==> config.mk <==
export PLATFORM = asap7
export DESIGN_NAME = pc_sequencer
export DESIGN_NICKNAME = d
export VERILOG_FILES = /design/src/rtl/pc_sequencer.sv
export SDC_FILE = /design/constraint.sdc
export NUM_CORES = 1
export LEC_CHECK = 0
export ABC_AREA = 1
export BUFFER_PORTS_ARGS = -buffer_cell BUFx2_ASAP7_75t_R
export CAP_MARGIN = 20
export CORE_MARGIN = 1
export CORE_UTILIZATION = 55
export CORNER = WC
export CTS_BUF_LIST = BUFx8_ASAP7_75t_R
export DETAILED_ROUTE_END_ITERATION = 10
export PLACE_DENSITY = 0.76
export SLEW_MARGIN = 0
export SYNTH_ARGS = -nofsm -noshare
export SYNTH_HDL_FRONTEND = slang
export SYNTH_SLANG_ARGS = --single-unit
==> constraint.sdc <==
# times in ps, capacitances in fF
create_clock -name clk -period 1160 [get_ports clk]
set_clock_uncertainty 15 [all_clocks]
set_input_delay 58 -clock clk [delete_from_list [all_inputs] [get_ports clk]]
set_output_delay 58 -clock clk [all_outputs]
set_load 5 [all_outputs]
==> src/rtl/pc_sequencer.sv <==
// Program counter / sequencer for the flow-control instruction memory.
// Supports absolute jumps, internal delay counting, a hardware loop stack and sticky stack errors.
module pc_sequencer #(
  parameter int unsigned    AW         = 8,
  parameter int unsigned    CW         = 32,
  parameter int unsigned    LCW        = 8,
  parameter int unsigned    LOOP_DEPTH = 4,
  parameter logic [AW-1:0]  RST_ADDR   = '0,
  parameter logic [AW-1:0]  START_ADDR = AW'(2)
) (
  input  logic           clk,
  input  logic           rst,
  input  logic           start,
  input  logic           pchalt,
  input  logic           stop_req,
  input  logic           jump_req,
  input  logic [AW-1:0]  jump_addr,
  input  logic           delay_req,
  input  logic [CW-1:0]  delay_val,
  input  logic           loop_push,
  input  logic [LCW-1:0] loop_cnt,
  input  logic           loop_end,
  output logic [AW-1:0]  pcout,
  output logic           running,
  output logic           in_delay,
  output logic           count_done,
  output logic           stack_ovf,
  output logic           stack_unf
);

  localparam int unsigned SPW = $clog2(LOOP_DEPTH + 1);
  localparam int unsigned IW  = (LOOP_DEPTH > 1) ? $clog2(LOOP_DEPTH) : 1;

  typedef enum logic [1:0] {StIdle, StRun, StDelay} state_e;

  state_e         state_q, state_d;
  logic [AW-1:0]  pc_q, pc_d;
  logic [CW-1:0]  cnt_q, cnt_d;
  logic [SPW-1:0] sp_q, sp_d;
  logic [AW-1:0]  stk_addr_q [LOOP_DEPTH];
  logic [AW-1:0]  stk_addr_d [LOOP_DEPTH];
  logic [LCW-1:0] stk_cnt_q  [LOOP_DEPTH];
  logic [LCW-1:0] stk_cnt_d  [LOOP_DEPTH];
  logic           ovf_q, ovf_d;
  logic           unf_q, unf_d;
  logic           done_q, done_d;

  logic [AW-1:0]  pc_inc;
  logic [IW-1:0]  top_idx;
  logic [IW-1:0]  push_idx;
  logic           stk_empty;
  logic           stk_full;

  always_comb begin
    state_d    = state_q;
    pc_d       = pc_q;
    cnt_d      = cnt_q;
    sp_d       = sp_q;
    stk_addr_d = stk_addr_q;
    stk_cnt_d  = stk_cnt_q;
    ovf_d      = ovf_q;
    unf_d      = unf_q;
    done_d     = 1'b0;
    pc_inc     = pc_q + 1'b1;
    top_idx    = IW'(sp_q - 1'b1);
    push_idx   = IW'(sp_q);
    stk_empty  = (sp_q == '0);
    stk_full   = (sp_q == SPW'(LOOP_DEPTH));

    // A halted cycle drops every strobe and leaves all state untouched.
    if (!pchalt) begin
      unique case (state_q)
        StIdle: begin
          if (start) begin
            pc_d    = START_ADDR;
            state_d = StRun;
          end
        end
        StRun: begin
          if (stop_req) begin
            state_d = StIdle;
          end else if (jump_req) begin
            pc_d = jump_addr;
          end else if (loop_end) begin
            if (stk_empty) begin
              unf_d = 1'b1;
              pc_d  = pc_inc;
            end else if (stk_cnt_q[top_idx] == '0) begin
              sp_d = sp_q - 1'b1;
              pc_d = pc_inc;
            end else begin
              stk_cnt_d[top_idx] = stk_cnt_q[top_idx] - 1'b1;
              pc_d               = stk_addr_q[top_idx];
            end
          end else if (loop_push) begin
            pc_d = pc_inc;
            if (stk_full) begin
              ovf_d = 1'b1;
            end else begin
              stk_addr_d[push_idx] = pc_inc;
              stk_cnt_d[push_idx]  = loop_cnt;
              sp_d                 = sp_q + 1'b1;
            end
          end else if (delay_req) begin
            if (delay_val < CW'(2)) begin
              pc_d   = pc_inc;
              done_d = 1'b1;
            end else begin
              // Request cycle plus DELAY cycles down to zero give delay_val cycles of hold.
              cnt_d   = delay_val - CW'(2);
              state_d = StDelay;
            end
          end else begin
            pc_d = pc_inc;
          end
        end
        StDelay: begin
          if (stop_req) begin
            state_d = StIdle;
            cnt_d   = '0;
          end else if (cnt_q == '0) begin
            pc_d    = pc_inc;
            done_d  = 1'b1;
            state_d = StRun;
          end else begin
            cnt_d = cnt_q - 1'b1;
          end
        end
        default: state_d = StIdle;
      endcase
    end
  end

  always_ff @(posedge clk) begin
    if (rst) begin
      state_q <= StIdle;
      pc_q    <= RST_ADDR;
      cnt_q   <= '0;
      sp_q    <= '0;
      ovf_q   <= 1'b0;
      unf_q   <= 1'b0;
      done_q  <= 1'b0;
      for (int i = 0; i < int'(LOOP_DEPTH); i++) begin
        stk_addr_q[i] <= '0;
        stk_cnt_q[i]  <= '0;
      end
    end else begin
      state_q    <= state_d;
      pc_q       <= pc_d;
      cnt_q      <= cnt_d;
      sp_q       <= sp_d;
      ovf_q      <= ovf_d;
      unf_q      <= unf_d;
      done_q     <= done_d;
      stk_addr_q <= stk_addr_d;
      stk_cnt_q  <= stk_cnt_d;
    end
  end

  assign pcout      = pc_q;
  assign running    = (state_q != StIdle);
  assign in_delay   = (state_q == StDelay);
  assign count_done = done_q;
  assign stack_ovf  = ovf_q;
  assign stack_unf  = unf_q;

endmodule

After elaboration in Yosys (flattened, before gate mapping)
Index checks and enable logic that the tools add are counted.
{"block": "op_classes", "addsub": 6, "n_lt_le_gt_ge": 5, "n_mul": 0, "mux": 63, "eq_ne": 24, "shifts": 0, "reduce_logical": 19, "div_mod_pow": 0, "n_bitwise": 7}
{"op": "32-bit 2-to-1 mux", "n": 13}
{"op": "8-bit 2-to-1 mux", "n": 17}
{"op": "32-bit bitwise mux", "n": 3}
{"op": "32-bit case mux with 2 select lines", "n": 1}
{"op": "8-bit binary-select mux with 2-bit select", "n": 2}
{"op": "8-bit demux with 2-bit select", "n": 2}
{"op": "32-bit zero test", "n": 1}
{"op": "32-bit by 2-bit < comparator with 1-bit output (second input constant)", "n": 1}
{"op": "32-bit by 1-bit subtractor with 32-bit output (second input constant)", "n": 1}
{"op": "32-bit by 2-bit subtractor with 32-bit output (second input constant)", "n": 1}
{"op": "8-bit case mux with 3 select lines", "n": 1}
{"op": "8-bit AND reduction", "n": 3}
{"op": "2-bit != test (second input constant)", "n": 11}
{"op": "7-bit AND reduction", "n": 3}
{"op": "2-bit 2-to-1 mux", "n": 9}
{"op": "3-bit != test (second input constant)", "n": 6}
{"op": "3-bit 2-to-1 mux", "n": 5}
{"op": "9-bit AND reduction", "n": 1}
{"op": "8-bit by 1-bit adder with 8-bit output (second input constant)", "n": 1}
{"op": "8-bit zero test", "n": 1}
{"op": "1-bit 2-to-1 mux", "n": 8}
{"op": "8-bit by 1-bit subtractor with 8-bit output (second input constant)", "n": 1}
{"op": "3-bit greater-or-equal comparator (second input constant)", "n": 2}
{"op": "3-bit by 1-bit < comparator with 1-bit output (second input constant)", "n": 2}
{"op": "19 further kinds", "n": 28}
{"block": "totals", "n_memories": 0, "inputBits": 57, "ramBits": 0, "latchBits": 0, "rom_bits": 0, "ff_bits": 112, "out_inout_bits": 13}

Logic depth before layout (Yosys ltp)
Gate-level depths: netlist of run 1.
{"block": "logic_depth", "ltp_word": 12, "mapped_depth": 15, "ltp_nobuf": 12}

Least setup slack after synthesis of run 1
No wires, ideal clock.
{"block": "synth_path", "path_kind": "flip-flop to flip-flop", "startpoint": "register sp_q[1]", "endpoint": "register stk_cnt_q[30] in the netlist's numbering", "synth_period_minus_slack_ps": 567.9, "arrival_time_ps": 524.7, "setup_time_ps": 28.2, "setup_slack_ps": 592.1, "stages_incl_launch_ff": 15, "path_buffers": 4, "t_required_ps": 1116.8, "cell_sequence": "DFFHQNx1 > BUFx12f > BUFx12f > NOR3x1 > NOR2x1 > NAND2x1 > NOR2x1 > NAND2x2 > NOR2x1 > AOI21x1 > BUFx6f > NAND2x2 > BUFx6f > AOI21x1 > OA21x2"}
{"block": "synth_between", "elab_chain_len": 10, "elab_cells_between_ends": 31}
{"element": "from (decl)", "line_no": "39", "source": "logic [SPW-1:0] sp_q, sp_d;"}
{"element": "from (signal assigned)", "line_no": "151", "source": "sp_q <= sp_d;"}
{"element": "3-bit by 1-bit subtractor with 3-bit output"}
{"element": "2-bit inverter with 3-bit output (not written as such)", "line_no": "88, 92"}
{"element": "8-bit binary-select mux with 2-bit select (tied with other cells)", "line_no": "88, 92"}
{"element": "8-bit 2-to-1 mux (not written as such) or 1-bit logical AND (tied branches)", "line_no": "88, 92"}
{"element": "8-bit 2-to-1 mux, on equally long branches", "line_no": "88, 92"}
{"element": "8-bit by 1-bit subtractor with 8-bit output or 8-bit demux with 2-bit select (tied branches)", "line_no": "92", "source": "stk_cnt_d[top_idx] = stk_cnt_q[top_idx] - 1'b1;"}
{"element": "32-bit bitwise mux", "line_no": "92"}
{"element": "32-bit 2-to-1 mux", "line_no": "88", "source": "end else if (stk_cnt_q[top_idx] == '0) begin"}
{"element": "32-bit 2-to-1 mux", "line_no": "85", "source": "if (stk_empty) begin"}
{"element": "32-bit 2-to-1 mux", "line_no": "84", "source": "end else if (loop_end) begin"}
{"element": "to (signal assigned)", "line_no": "156", "source": "stk_cnt_q <= stk_cnt_d;"}
{"element": "to (decl)", "line_no": "42", "source": "logic [LCW-1:0] stk_cnt_q [LOOP_DEPTH];"}
Several ways; a longest one is shown, not always the timed one. The select of a mux whose other input is x is not followed.
A chain may end at the register's enable or synchronous reset.

Worst setup path after layout of run 1
{"block": "layout_path", "startpoint": "register sp_q[1]", "endpoint": "register stk_cnt_q[7] in the netlist's numbering"}
Same word-level chain as after synthesis.

==> results of run 1 <==
-- metrics by stage --
step	instances	util [%]	setup WS, ps
6_report	1199	58.1	301
5_1_grt	1199	58.1	263
4_1_cts	1199	58.1	303
3_5_place_dp	1182	56.9	307
3_3_place_gp	1182	56.9	321
2_1_floorplan	1056	-	592
-- placed cells by master, fill, tap and decap left out, drive strengths merged --
cell type	count
XOR2	37
AOI22	2
DFFHQN	112
AOI21	122
NAND2	136
AO21	45
INV	123
AND5	1
OA22	15
AND3	13
AND2	26
OR4	2
NOR3	24
AOI211	8
OA21	70
AND4	4
BUF	89
OR2	17
NAND3	19
XNOR2	2
OA211	14
AO32	9
AO22	6
OAI22	14
OAI21	60
CKINVDC	1
NOR2	113
OR3	3
-- cells by family after synthesis --
| group | after synthesis |
|---|---|
| AOI/OAI and AO/OA | 365 |
| xor gates and xnor gates | 39 |
| buffers and inverters | 182 |
| DFF | 112 |
| and+or+nand+nor | 358 |
-- where the power goes --
group | internal [W] | leakage, nW | switching, W
logic | 0.0000276 | 1280 | 0.0000381
clock network | 0.0000286 | 44.0 | 0.0000304
registers | 0.0000934 | 285 | 0.00000215
total | 0.000150 | 1610 | 0.0000707
-- timing repair --
action	in CTS	in global routing
hold endpoints to repair	1	0
hold buffers	1	0
resized for setup	0	0
-- how the worst min path moves through the flow --
stage	startpoint	end	slack, ps	depth (start not counted)
after detailed placement	stk_addr_q[12]	stk_addr_q[12]	63	1
after CTS	jump_req	pcout[7]	6	3
final	jump_req	pcout[5]	8	3
after global routing	jump_req	pcout[5]	7	3
after floorplan	pchalt	count_done	57	2
after global placement	stk_addr_q[28]	stk_addr_q[28]	62	1
-- final cells by class --
class	count	area, sq um	share of cell area, %
timing repair buffer	77	5.70	4.28
clock buffer	12	2.10	1.57
multi-input combinational	762	83.6	62.7
tap	112	3.27	2.45
sequential	112	32.7	24.5
inverter	120	5.44	4.08
clock inverter	4	0.510	0.383
-- routing by layer --
layer | GRT usage, % | share of wire (%) | wire, um
M7 | 0 | 0 | 0
M6 | 0 | 0 | 0
M5 | 2.12 | 2.1 | 51
M4 | 2.16 | 8.7 | 212
M3 | 20.4 | 49 | 1210
M2 | 24.7 | 40 | 970
-- sequential cells by signal, indices dropped and copies added, names as in the netlist --
name        count
pcout           8
stk_addr_q     32
count_done      1
state_q         2
stk_cnt_q      32
sp_q            3
cnt_q          32
stack_ovf       1
stack_unf       1
-- worst max-delay path, cell delays in order, from the launching register on --
cell and delay [ps]:
DFFHQNx2_ASAP7_75t_R 184, NAND2x2_ASAP7_75t_R 127, NOR2x1_ASAP7_75t_R 76, AND2x2_ASAP7_75t_R 52, INVx1_ASAP7_75t_R 17, NAND3x1_ASAP7_75t_R 22
AOI21x1_ASAP7_75t_R 126, NAND2x1_ASAP7_75t_R 131, AO21x1_ASAP7_75t_R 64, NOR2x1_ASAP7_75t_R 18
==> key figures, run 1 <==
Final layout
  – Area growth from synthesis to final layout: 4.63%
  – Proportion of layout cells with a drive suffix above 1: 27.7%
  – Number of inserted diodes: 0
  – Number of fill cells: 1261
  – Number of nets in the final layout: 1139
  – Post-route cell area: 133 sq um

Critical path
  – Reg-to-reg slack, setup: 301 ps
  – Startpoint type of the worst setup path: flip-flop
  – Cells on worst reg2reg path: 9
  – Required time at the worst-slack endpoint: 1204 ps
  – Maximum fanout along the worst path: 20
  – Arr. time, crit path: 904 ps
  – Reg2reg end: stk_cnt_q[7]
  – Endpoint of the most critical setup path: stk_cnt_q[7]
  – Element type at the critical path end: flip-flop
  – Crit Reg-Reg Startpoint: sp_q[1]
  – Type of the worst setup path: reg2reg
  – Worst setup path startpoint: sp_q[1]

Placement
  – Routability congestion estimate from global placement: 0.605
  – Post-Place Cell Area: 131 sq um
  – Count of port buffers added during placement: 69
  – HPWL reported at the end of detailed placement: 1.85 mm

Floorplan
  – Std-Cell Core Area: 229 sq um
  – Initial Util: 55.5%
  – Die area: 297 sq um
  – I/O pin count: 70
  – Floorplan die height: 17.2 um
  – Cell row count: 56
  – Die boundary width: 17.2 um

Timing
  – Total count of hold-check failures in the final report: 0
  – Worst slack on hold paths: 7.77 ps
  – Fin Setup TNS: 0 ps
  – Post-route fraction of the period consumed by the critical path: 74.1%
  – Least-Margin Pin Slew: 266 ps
  – Minimum clock period after layout: 859 ps
  – Setup repair after global routing missed its margin: no
  – Final setup violating endpoints: 0
  – Pins over their slew limit: 0
  – Highest achievable clock rate: 1.16 GHz
  – Normalized max-slew margin: 17.0%

Clocking
  – Number of clock sinks: 112
  – Clock transition time at the flip-flop clock pins of the worst setup and hold paths: 31 ps
  – CTS tree: built
  – # H-tree levels: 3
  – Clock tree buffer depth: 2
  – Root Buffer Master: BUFx8_ASAP7_75t_R
  – Clock latency reported for the late side of the worst-skew pair: 81 ps
  – Post-CTS setup buffer count: 0
  – TritonCTS buffer count: 9

Global route
  – Total global routing track utilization: 10.2%
  – Largest net degree at the start of global routing: 53
  – Total congestion overflow after global routing: 0
  – Wire length of the first global-routing pass: 3.98 mm
  – Number of global-route vias before repair: 8106

Synthesis
  – Dominant combinational cell family by area after synthesis: compound AO/OA/AOI/OAI gates
  – Top cells by instance count after synthesis: NAND2x1_ASAP7_75t_R (124), AOI21x1_ASAP7_75t_R (122), INVx1_ASAP7_75t_R (115), DFFHQNx1_ASAP7_75t_R (112), NOR2x1_ASAP7_75t_R (107)
  – Compound-Gate Fraction of Synth Area: 32.7%
  – Part of the Yosys area used for sequential elements: 25.6%
  – Area share of xor/xnor cells in the synthesized design: 4.91%
  – Fraction of post-synthesis cell area in the top cell type by area: 25.6%
  – Leading area contributor after synthesis: DFFHQNx1_ASAP7_75t_R
  – Post-synthesis cell area: 127 sq um
  – Number of library cell types mapped by synthesis: 39
  – Primary flip-flop cell chosen by synthesis mapping: DFFHQNx1_ASAP7_75t_R
  – Yosys warning total: 1
  – Post-synthesis share of cell area spent on full adders, half adders and majority gates: 0%
  – Seq cells post-synth: 112
  – Most instantiated library cell after synthesis: NAND2x1_ASAP7_75t_R
  – Cells taking the most area after synthesis: DFFHQNx1_ASAP7_75t_R (26%), AOI21x1_ASAP7_75t_R (11%), NAND2x1_ASAP7_75t_R (8.5%), NOR2x1_ASAP7_75t_R (7.3%), OA21x2_ASAP7_75t_R (5.6%)
  – Syn nets: 1113
  – Average cell area after synthesis: 0.121 sq um
  – Cell count after synthesis: 1056
  – Post-synthesis async set-or-reset flop share: 0%
  – Simple-gate area share of the yosys netlist: 28.0%

Hold path
  – Worst hold path type: in2reg

Pwr
  – LEAKAGE: 1610 nW
  – Highest ir drop seen on vdd: 0.676 mV
  – Power per standard cell area: 1660 mW/mm^2
  – Total chip power: 0.000222 W

Route
  – Drt first pass iters: 4
  – Total vias in the final route: 8760
  – Post-route DRC: 0
  – Detailed-route wire length: 2.44 mm
  – Wire length per cell after detailed routing: 2.04 um
  – Ratio of routed vias to standard cells: 7.31
  – Number of nets still failing antenna checks after routing: 0
  – DRC marker count from the first detailed-route iteration: 155

Status
  – Run status: complete, no violations

Flow run
  – Max Cap Viol: 0
Power figures use the tool's default switching activity.
==> run 2, diff against run 1 <==
Settings changed: PLACE_DENSITY 0.76 to 0.78.
Clock period 1160 ps to 729 ps, I/O delays scaled along.
==> run 2 against run 1 <==
Net effect:
- final area is 0.89% higher
- wire length shrank 1.1%
- critical path depth is 3 higher
- clock-buffer cell count shrank 3
==> key figures, run 2 (same netlist as run 1, synthesis figures left out) <==
Final layout
  – Most frequent standard cell in the layout excluding fill and tap cells: NAND2x1_ASAP7_75t_R
  – Number of nets in the final layout: 1157
  – Number of fill cells: 1245
  – Number of inserted diodes: 0
  – Post-route core utilization: 58.6%
  – Most used cells in the layout excluding fill and tap cells: NAND2x1_ASAP7_75t_R (124), AOI21x1_ASAP7_75t_R (122), INVx1_ASAP7_75t_R (113)
  – Count of non-filler cells in the finished layout: 1217
  – Biggest regs: cnt_q (32), stk_addr_q (32), stk_cnt_q (32)
  – Proportion of layout cells with a drive suffix above 1: 28.9%
  – Area growth from synthesis to final layout: 5.56%

Route
  – Post-route DRC: 0
  – Wire length per cell after detailed routing: 1.98 um
  – Drt first pass iters: 4
  – Ratio of routed vias to standard cells: 7.38
  – Total vias in the final route: 8986
  – Number of nets still failing antenna checks after routing: 0
  – DRC marker count from the first detailed-route iteration: 191
  – Detailed-route wire length: 2.42 mm

Floorplan
  – Cell row count: 56
  – Floorplan die height: 17.2 um
  – I/O pin count: 70
  – Die area: 297 sq um
  – Std-Cell Core Area: 229 sq um
  – Die boundary width: 17.2 um
  – Initial Util: 55.5%

Clocking
  – Root Buffer Master: BUFx8_ASAP7_75t_R
  – # H-tree levels: 3
  – Number of clock sinks: 112
  – Clock transition time at the flip-flop clock pins of the worst setup and hold paths: 33 ps
  – Clock latency reported for the late side of the worst-skew pair: 83 ps
  – Clock tree buffer depth: 2
  – CTS tree: built
  – Number of gates given a new drive strength after cts: 0
  – TritonCTS buffer count: 9

Timing
  – Highest achievable clock rate: 1.42 GHz
  – Total count of hold-check failures in the final report: 0
  – Post-route fraction of the period consumed by the critical path: 96.5%
  – Final setup violating endpoints: 0
  – Setup repair after global routing missed its margin: no
  – Least setup slack across all paths after layout: 25.7 ps
  – Pins over their slew limit: 0
  – Fin Setup TNS: 0 ps
  – Minimum clock period after layout: 703 ps
  – Least-Margin Pin Slew: 261 ps
  – Normalized max-slew margin: 18.5%

Status
  – Run status: complete, no violations

Global route
  – Wire length of the first global-routing pass: 3.95 mm
  – Largest net degree at the start of global routing: 56
  – Number of global-route vias before repair: 8250
  – Total congestion overflow after global routing: 0
  – Total global routing track utilization: 9.99%

Critical path
  – Startpoint type of the worst setup path: flip-flop
  – Required time at the worst-slack endpoint: 774 ps
  – Arr. time, crit path: 749 ps
  – Reg-to-reg slack, setup: 26 ps
  – Cell chain of the critical path: BUFx2, NOR3x1, NOR2x1, NAND2x2, NOR2x2, NAND2x2, NOR2x1, AOI21x1, BUFx3, NAND2x2, AO21x1, NOR2x1
  – Type of the worst setup path: reg2reg
  – Maximum fanout along the worst path: 14
  – Largest stage delay on the critical path: 138 ps
  – Crit path max-delay cell type: DFFHQNx2_ASAP7_75t_R
  – Element type at the critical path end: flip-flop

Flow run
  – Max Cap Viol: 0

Hold path
  – Worst hold path type: in2reg

Pwr
  – Power per standard cell area: 2600 mW/mm^2
  – LEAKAGE: 1630 nW
  – Highest ir drop seen on vdd: 1.20 mV

Placement
  – HPWL reported at the end of detailed placement: 1.83 mm
  – # placed instances: 1191
  – Post-Place Setup Slack: 34.8 ps
  – Count of port buffers added during placement: 69
  – Routability congestion estimate from global placement: 0.599
-- run 2: cell types whose count changed in the layout (fill, tap and decap cells not counted), sizes merged --
cell	delta
BUF	+15
INV	+3
-- run 2: path summary, 6_finish.rpt --
check,from,end,cells past startpoint
setup / recovery,sp_q[0],stk_cnt_q[23],12
hold / removal,jump_addr[5],pcout[5],4
setup reg to reg,sp_q[0],stk_cnt_q[23],12
hold reg to reg,stk_addr_q[26],stk_addr_q[26],1
-- run 2: through the flow --
stage,hold WS (ps),instance area [sq um],total power (W)
after global routing,0.638,135,0.000359
after detailed placement,62.8,131,0.000263
after CTS,0.370,135,0.000350
after floorplan,35.7,127,0.000249
final,1.18,135,0.000350
after global placement,62.2,131,0.000263
-- run 2: cell type report --
| type | instances | area [sq um] | share of cell area [%] |
|---|---|---|---|
| clock buffers | 9 | 1.57 | 1.17 |
| clock inverters | 7 | 0.889 | 0.661 |
| inverters | 120 | 5.44 | 4.04 |
| multi-input cells | 762 | 83.6 | 62.2 |
| flip-flops and latches | 112 | 32.7 | 24.3 |
| well taps | 112 | 3.27 | 2.43 |
| repair buffers | 95 | 7.03 | 5.22 |
-- run 2: critical path, delay by kind of cell, from the launching register on --
family / cells / cell delay [ps]
buffers and inverters: 2 / 159
DFF: 1 / 138
and+or+nand+nor: 8 / 257
AOI/OAI and AO/OA: 2 / 107
-- run 2: layer usage --
metal	track usage, %	vias up	wire length (um)
M7	0	-	0
M1	-	3593	-
M4	2.37	55	206
M5	1.80	2	44
M6	0	0	0
M3	20.1	417	1180
M2	24.2	4919	980
-- run 2: timing repair --
action	CTS	global route
setup buffers	0	0
endpoints found under the hold margin	10	0
hold buffers	10	0
-- run 2: where the power goes --
part | internal [W] | switching (W)
Sequential | 0.000149 | 0.00000330
Combinational | 0.0000444 | 0.0000608
Clock | 0.0000376 | 0.0000533
==> run 3, diff against run 2 <==
Settings changed: ABC_AREA 1 to default, PLACE_DENSITY 0.78 to 0.76.
Clock period 729 ps to 840 ps, I/O delays scaled along.
==> run 3 against run 2 <==
Net effect:
- synthesized cell count decreased by 10%
- register-to-register slack improved by 83 ps
- largest cell class unchanged
- global-route usage increased by 0.48 points
- wire length increased by 0.58%
- via count decreased by 1.8%
- worst hold slack improved by 2.5 ps
- non-clock buffer count decreased by 1
- critical endpoint is now stk_cnt_q[31]
- synthesized area decreased by 8.5%
- flip-flop and latch count unchanged
==> key figures, run 3 <==
Clocking
  – CTS tree: built
  – Clock latency reported for the late side of the worst-skew pair: 86 ps
  – TritonCTS buffer count: 9
  – Clock transition time at the flip-flop clock pins of the worst setup and hold paths: 34 ps
  – Clock tree buffer depth: 2
  – # H-tree levels: 3
  – Number of clock sinks: 112
  – Post-CTS setup buffer count: 0
  – Root Buffer Master: BUFx8_ASAP7_75t_R

Status
  – Run status: complete, no violations

Final layout
  – Area growth from synthesis to final layout: 2.52%
  – Number of inserted diodes: 0
  – Count of non-filler cells in the finished layout: 1034
  – Number of nets in the final layout: 980
  – Most used cells in the layout excluding fill and tap cells: DFFHQNx1_ASAP7_75t_R (111), OA211x2_ASAP7_75t_R (104), BUFx2_ASAP7_75t_R (92)
  – Most frequent standard cell in the layout excluding fill and tap cells: DFFHQNx1_ASAP7_75t_R
  – Proportion of layout cells with a drive suffix above 1: 36.1%
  – Area of the multi-input gates: 70.5 sq um
  – Biggest regs: cnt_q (32), stk_addr_q (32), stk_cnt_q (32)
  – Storage cell area: 32.7 sq um
  – Number of fill cells: 1096

Pwr
  – Total chip power: 0.000255 W
  – LEAKAGE: 1620 nW
  – Power per standard cell area: 2130 mW/mm^2
  – Highest ir drop seen on vdd: 1.02 mV

Synthesis
  – Post-synthesis async set-or-reset flop share: 0%
  – Post-synthesis cell area: 117 sq um
  – Most instantiated library cell after synthesis: DFFHQNx1_ASAP7_75t_R
  – Number of library cell types mapped by synthesis: 37
  – Seq cells post-synth: 112
  – Syn nets: 1006
  – Yosys warning total: 1
  – Part of the Yosys area used for sequential elements: 28.0%
  – Leading area contributor after synthesis: DFFHQNx1_ASAP7_75t_R
  – Top cells by instance count after synthesis: DFFHQNx1_ASAP7_75t_R (112), OA211x2_ASAP7_75t_R (104), BUFx2_ASAP7_75t_R (99), NAND2x1_ASAP7_75t_R (85), AO21x1_ASAP7_75t_R (74)
  – Fraction of post-synthesis cell area in the top cell type by area: 28.0%
  – Average cell area after synthesis: 0.123 sq um
  – Primary flip-flop cell chosen by synthesis mapping: DFFHQNx1_ASAP7_75t_R
  – Cell count after synthesis: 949
  – Cells taking the most area after synthesis: DFFHQNx1_ASAP7_75t_R (28%), OA211x2_ASAP7_75t_R (10%), NAND2x1_ASAP7_75t_R (6.4%), BUFx2_ASAP7_75t_R (6.2%), AO21x1_ASAP7_75t_R (5.5%)

Floorplan
  – Std-Cell Core Area: 208 sq um
  – Die area: 274 sq um
  – Initial Util: 56.1%
  – I/O pin count: 70
  – Die boundary width: 16.6 um
  – Floorplan die height: 16.6 um
  – Cell row count: 53

Timing
  – Total count of hold-check failures in the final report: 0
  – Highest achievable clock rate: 1.37 GHz
  – Least-Margin Pin Slew: 248 ps
  – Minimum clock period after layout: 731 ps
  – Least setup slack across all paths after layout: 109 ps
  – Post-route fraction of the period consumed by the critical path: 87.0%
  – Normalized max-slew margin: 22.6%
  – Worst slack on hold paths: 3.71 ps
  – Final setup violating endpoints: 0
  – Pins over their slew limit: 0
  – Setup repair after global routing missed its margin: no
  – Fin Setup TNS: 0 ps

Route
  – Wire length per cell after detailed routing: 2.35 um
  – DRC marker count from the first detailed-route iteration: 268
  – Total vias in the final route: 8826
  – Number of nets still failing antenna checks after routing: 0
  – Drt first pass iters: 4
  – Detailed-route wire length: 2.43 mm
  – Post-route DRC: 0
  – Ratio of routed vias to standard cells: 8.54

Global route
  – Total congestion overflow after global routing: 0
  – Wire length of the first global-routing pass: 3.86 mm
  – Largest net degree at the start of global routing: 46
  – Number of global-route vias before repair: 7853
  – Total global routing track utilization: 10.5%

Placement
  – HPWL reported at the end of detailed placement: 1.70 mm
  – # placed instances: 1010
  – Post-Place Setup Slack: 123 ps
  – Count of port buffers added during placement: 69
  – Routability congestion estimate from global placement: 0.622

Critical path
  – Crit path max-delay cell type: DFFHQNx1_ASAP7_75t_R
  – Maximum fanout along the worst path: 12
  – Required time at the worst-slack endpoint: 896 ps
  – Cell chain of the critical path: INVx1, OA211x2, OR4x1, OR5x1, AOI21x1, BUFx2, OR2x2, AOI221x1
  – Startpoint type of the worst setup path: flip-flop
  – Type of the worst setup path: reg2reg
  – Element type at the critical path end: flip-flop
  – Reg-to-reg slack, setup: 109 ps
  – Arr. time, crit path: 787 ps
  – Largest stage delay on the critical path: 118 ps

Hold path
  – Worst hold path type: in2reg

Flow run
  – Max Cap Viol: 0
==> run 3: changes by cell type after synthesis, sizes merged, moves of 43 or more <==
| cell | before | now |
|---|---|---|
| BUF | 62 | 131 |
| NOR2 | 113 | 12 |
| OA211 | 14 | 104 |
| NAND2 | 136 | 85 |
| INV | 120 | 64 |
| AOI21 | 122 | 27 |
| OA21 | 70 | 27 |
==> run 3: cell families (layout without fill, tap and decap cells) <==
| logic type | count (synthesis) | in the layout | share of synthesized area (%) |
|---|---|---|---|
| DFF | 112 | 112 | 28.0 |
| and+or+nand+nor | 257 | 257 | 20.3 |
| buffers and inverters | 195 | 174 | 11.6 |
| AOI/OAI and AO/OA | 345 | 345 | 34.6 |
| xor gates and xnor gates | 39 | 39 | 5.36 |
| adders and majority gates | 1 | 1 | 0.112 |
==> run 3: stage by stage <==
stage	area [sq um]	util (%)
2_1_floorplan	117	-
3_3_place_gp	115	55.5
3_5_place_dp	115	55.5
4_1_cts	120	57.5
5_1_grt	120	57.5
6_report	120	57.5
==> run 3: final cells by class <==
type,count,area share [%]
clock inverters,7,1.66
repair buffers,94,5.80
multi-input cells,642,59.0
well taps,106,2.58
inverters,64,2.35
clock buffers,9,1.32
flip-flops and latches,112,27.3
==> run 3: worst paths after layout <==
check                      from       endpoint  cells past startpoint
hold / removal      loop_cnt[7]  stk_cnt_q[15]                      3
setup reg to reg        sp_q[0]  stk_cnt_q[31]                      8
hold reg to reg   stk_addr_q[9]  stk_addr_q[9]                      1
setup / recovery        sp_q[0]  stk_cnt_q[31]                      8
==> run 3: per-layer routing <==
| layer | vias up | routed length (um) | GRT usage (%) |
|---|---|---|---|
| M1 | 3362 | - | - |
| M2 | 4800 | 977 | 26.9 |
| M3 | 614 | 1110 | 19.4 |
| M4 | 50 | 290 | 2.69 |
| M5 | 0 | 51 | 2.27 |
| M6 | 0 | 0 | 0 |
| M7 | - | 0 | 0 |
==> run 3: critical path: cells and delay by family, from the launching register on <==
family,cells,cell delay [ps]
compound gates,3,186
buf+inv,2,154
flops,1,118
simple gates,3,240
==> run 3: report_power, final <==
part           switching, W  total (W)  leakage [nW]  internal [W]
Combinational     0.0000203  0.0000384          1290     0.0000168
Sequential       0.00000192   0.000128           284      0.000126
Clock             0.0000531  0.0000890          50.0     0.0000359
==> run 3: timing repair <==
item / CTS / global route
endpoints found under the hold margin: 16 / 0
gates resized for setup: 0 / 0
hold buffers: 8 / 0
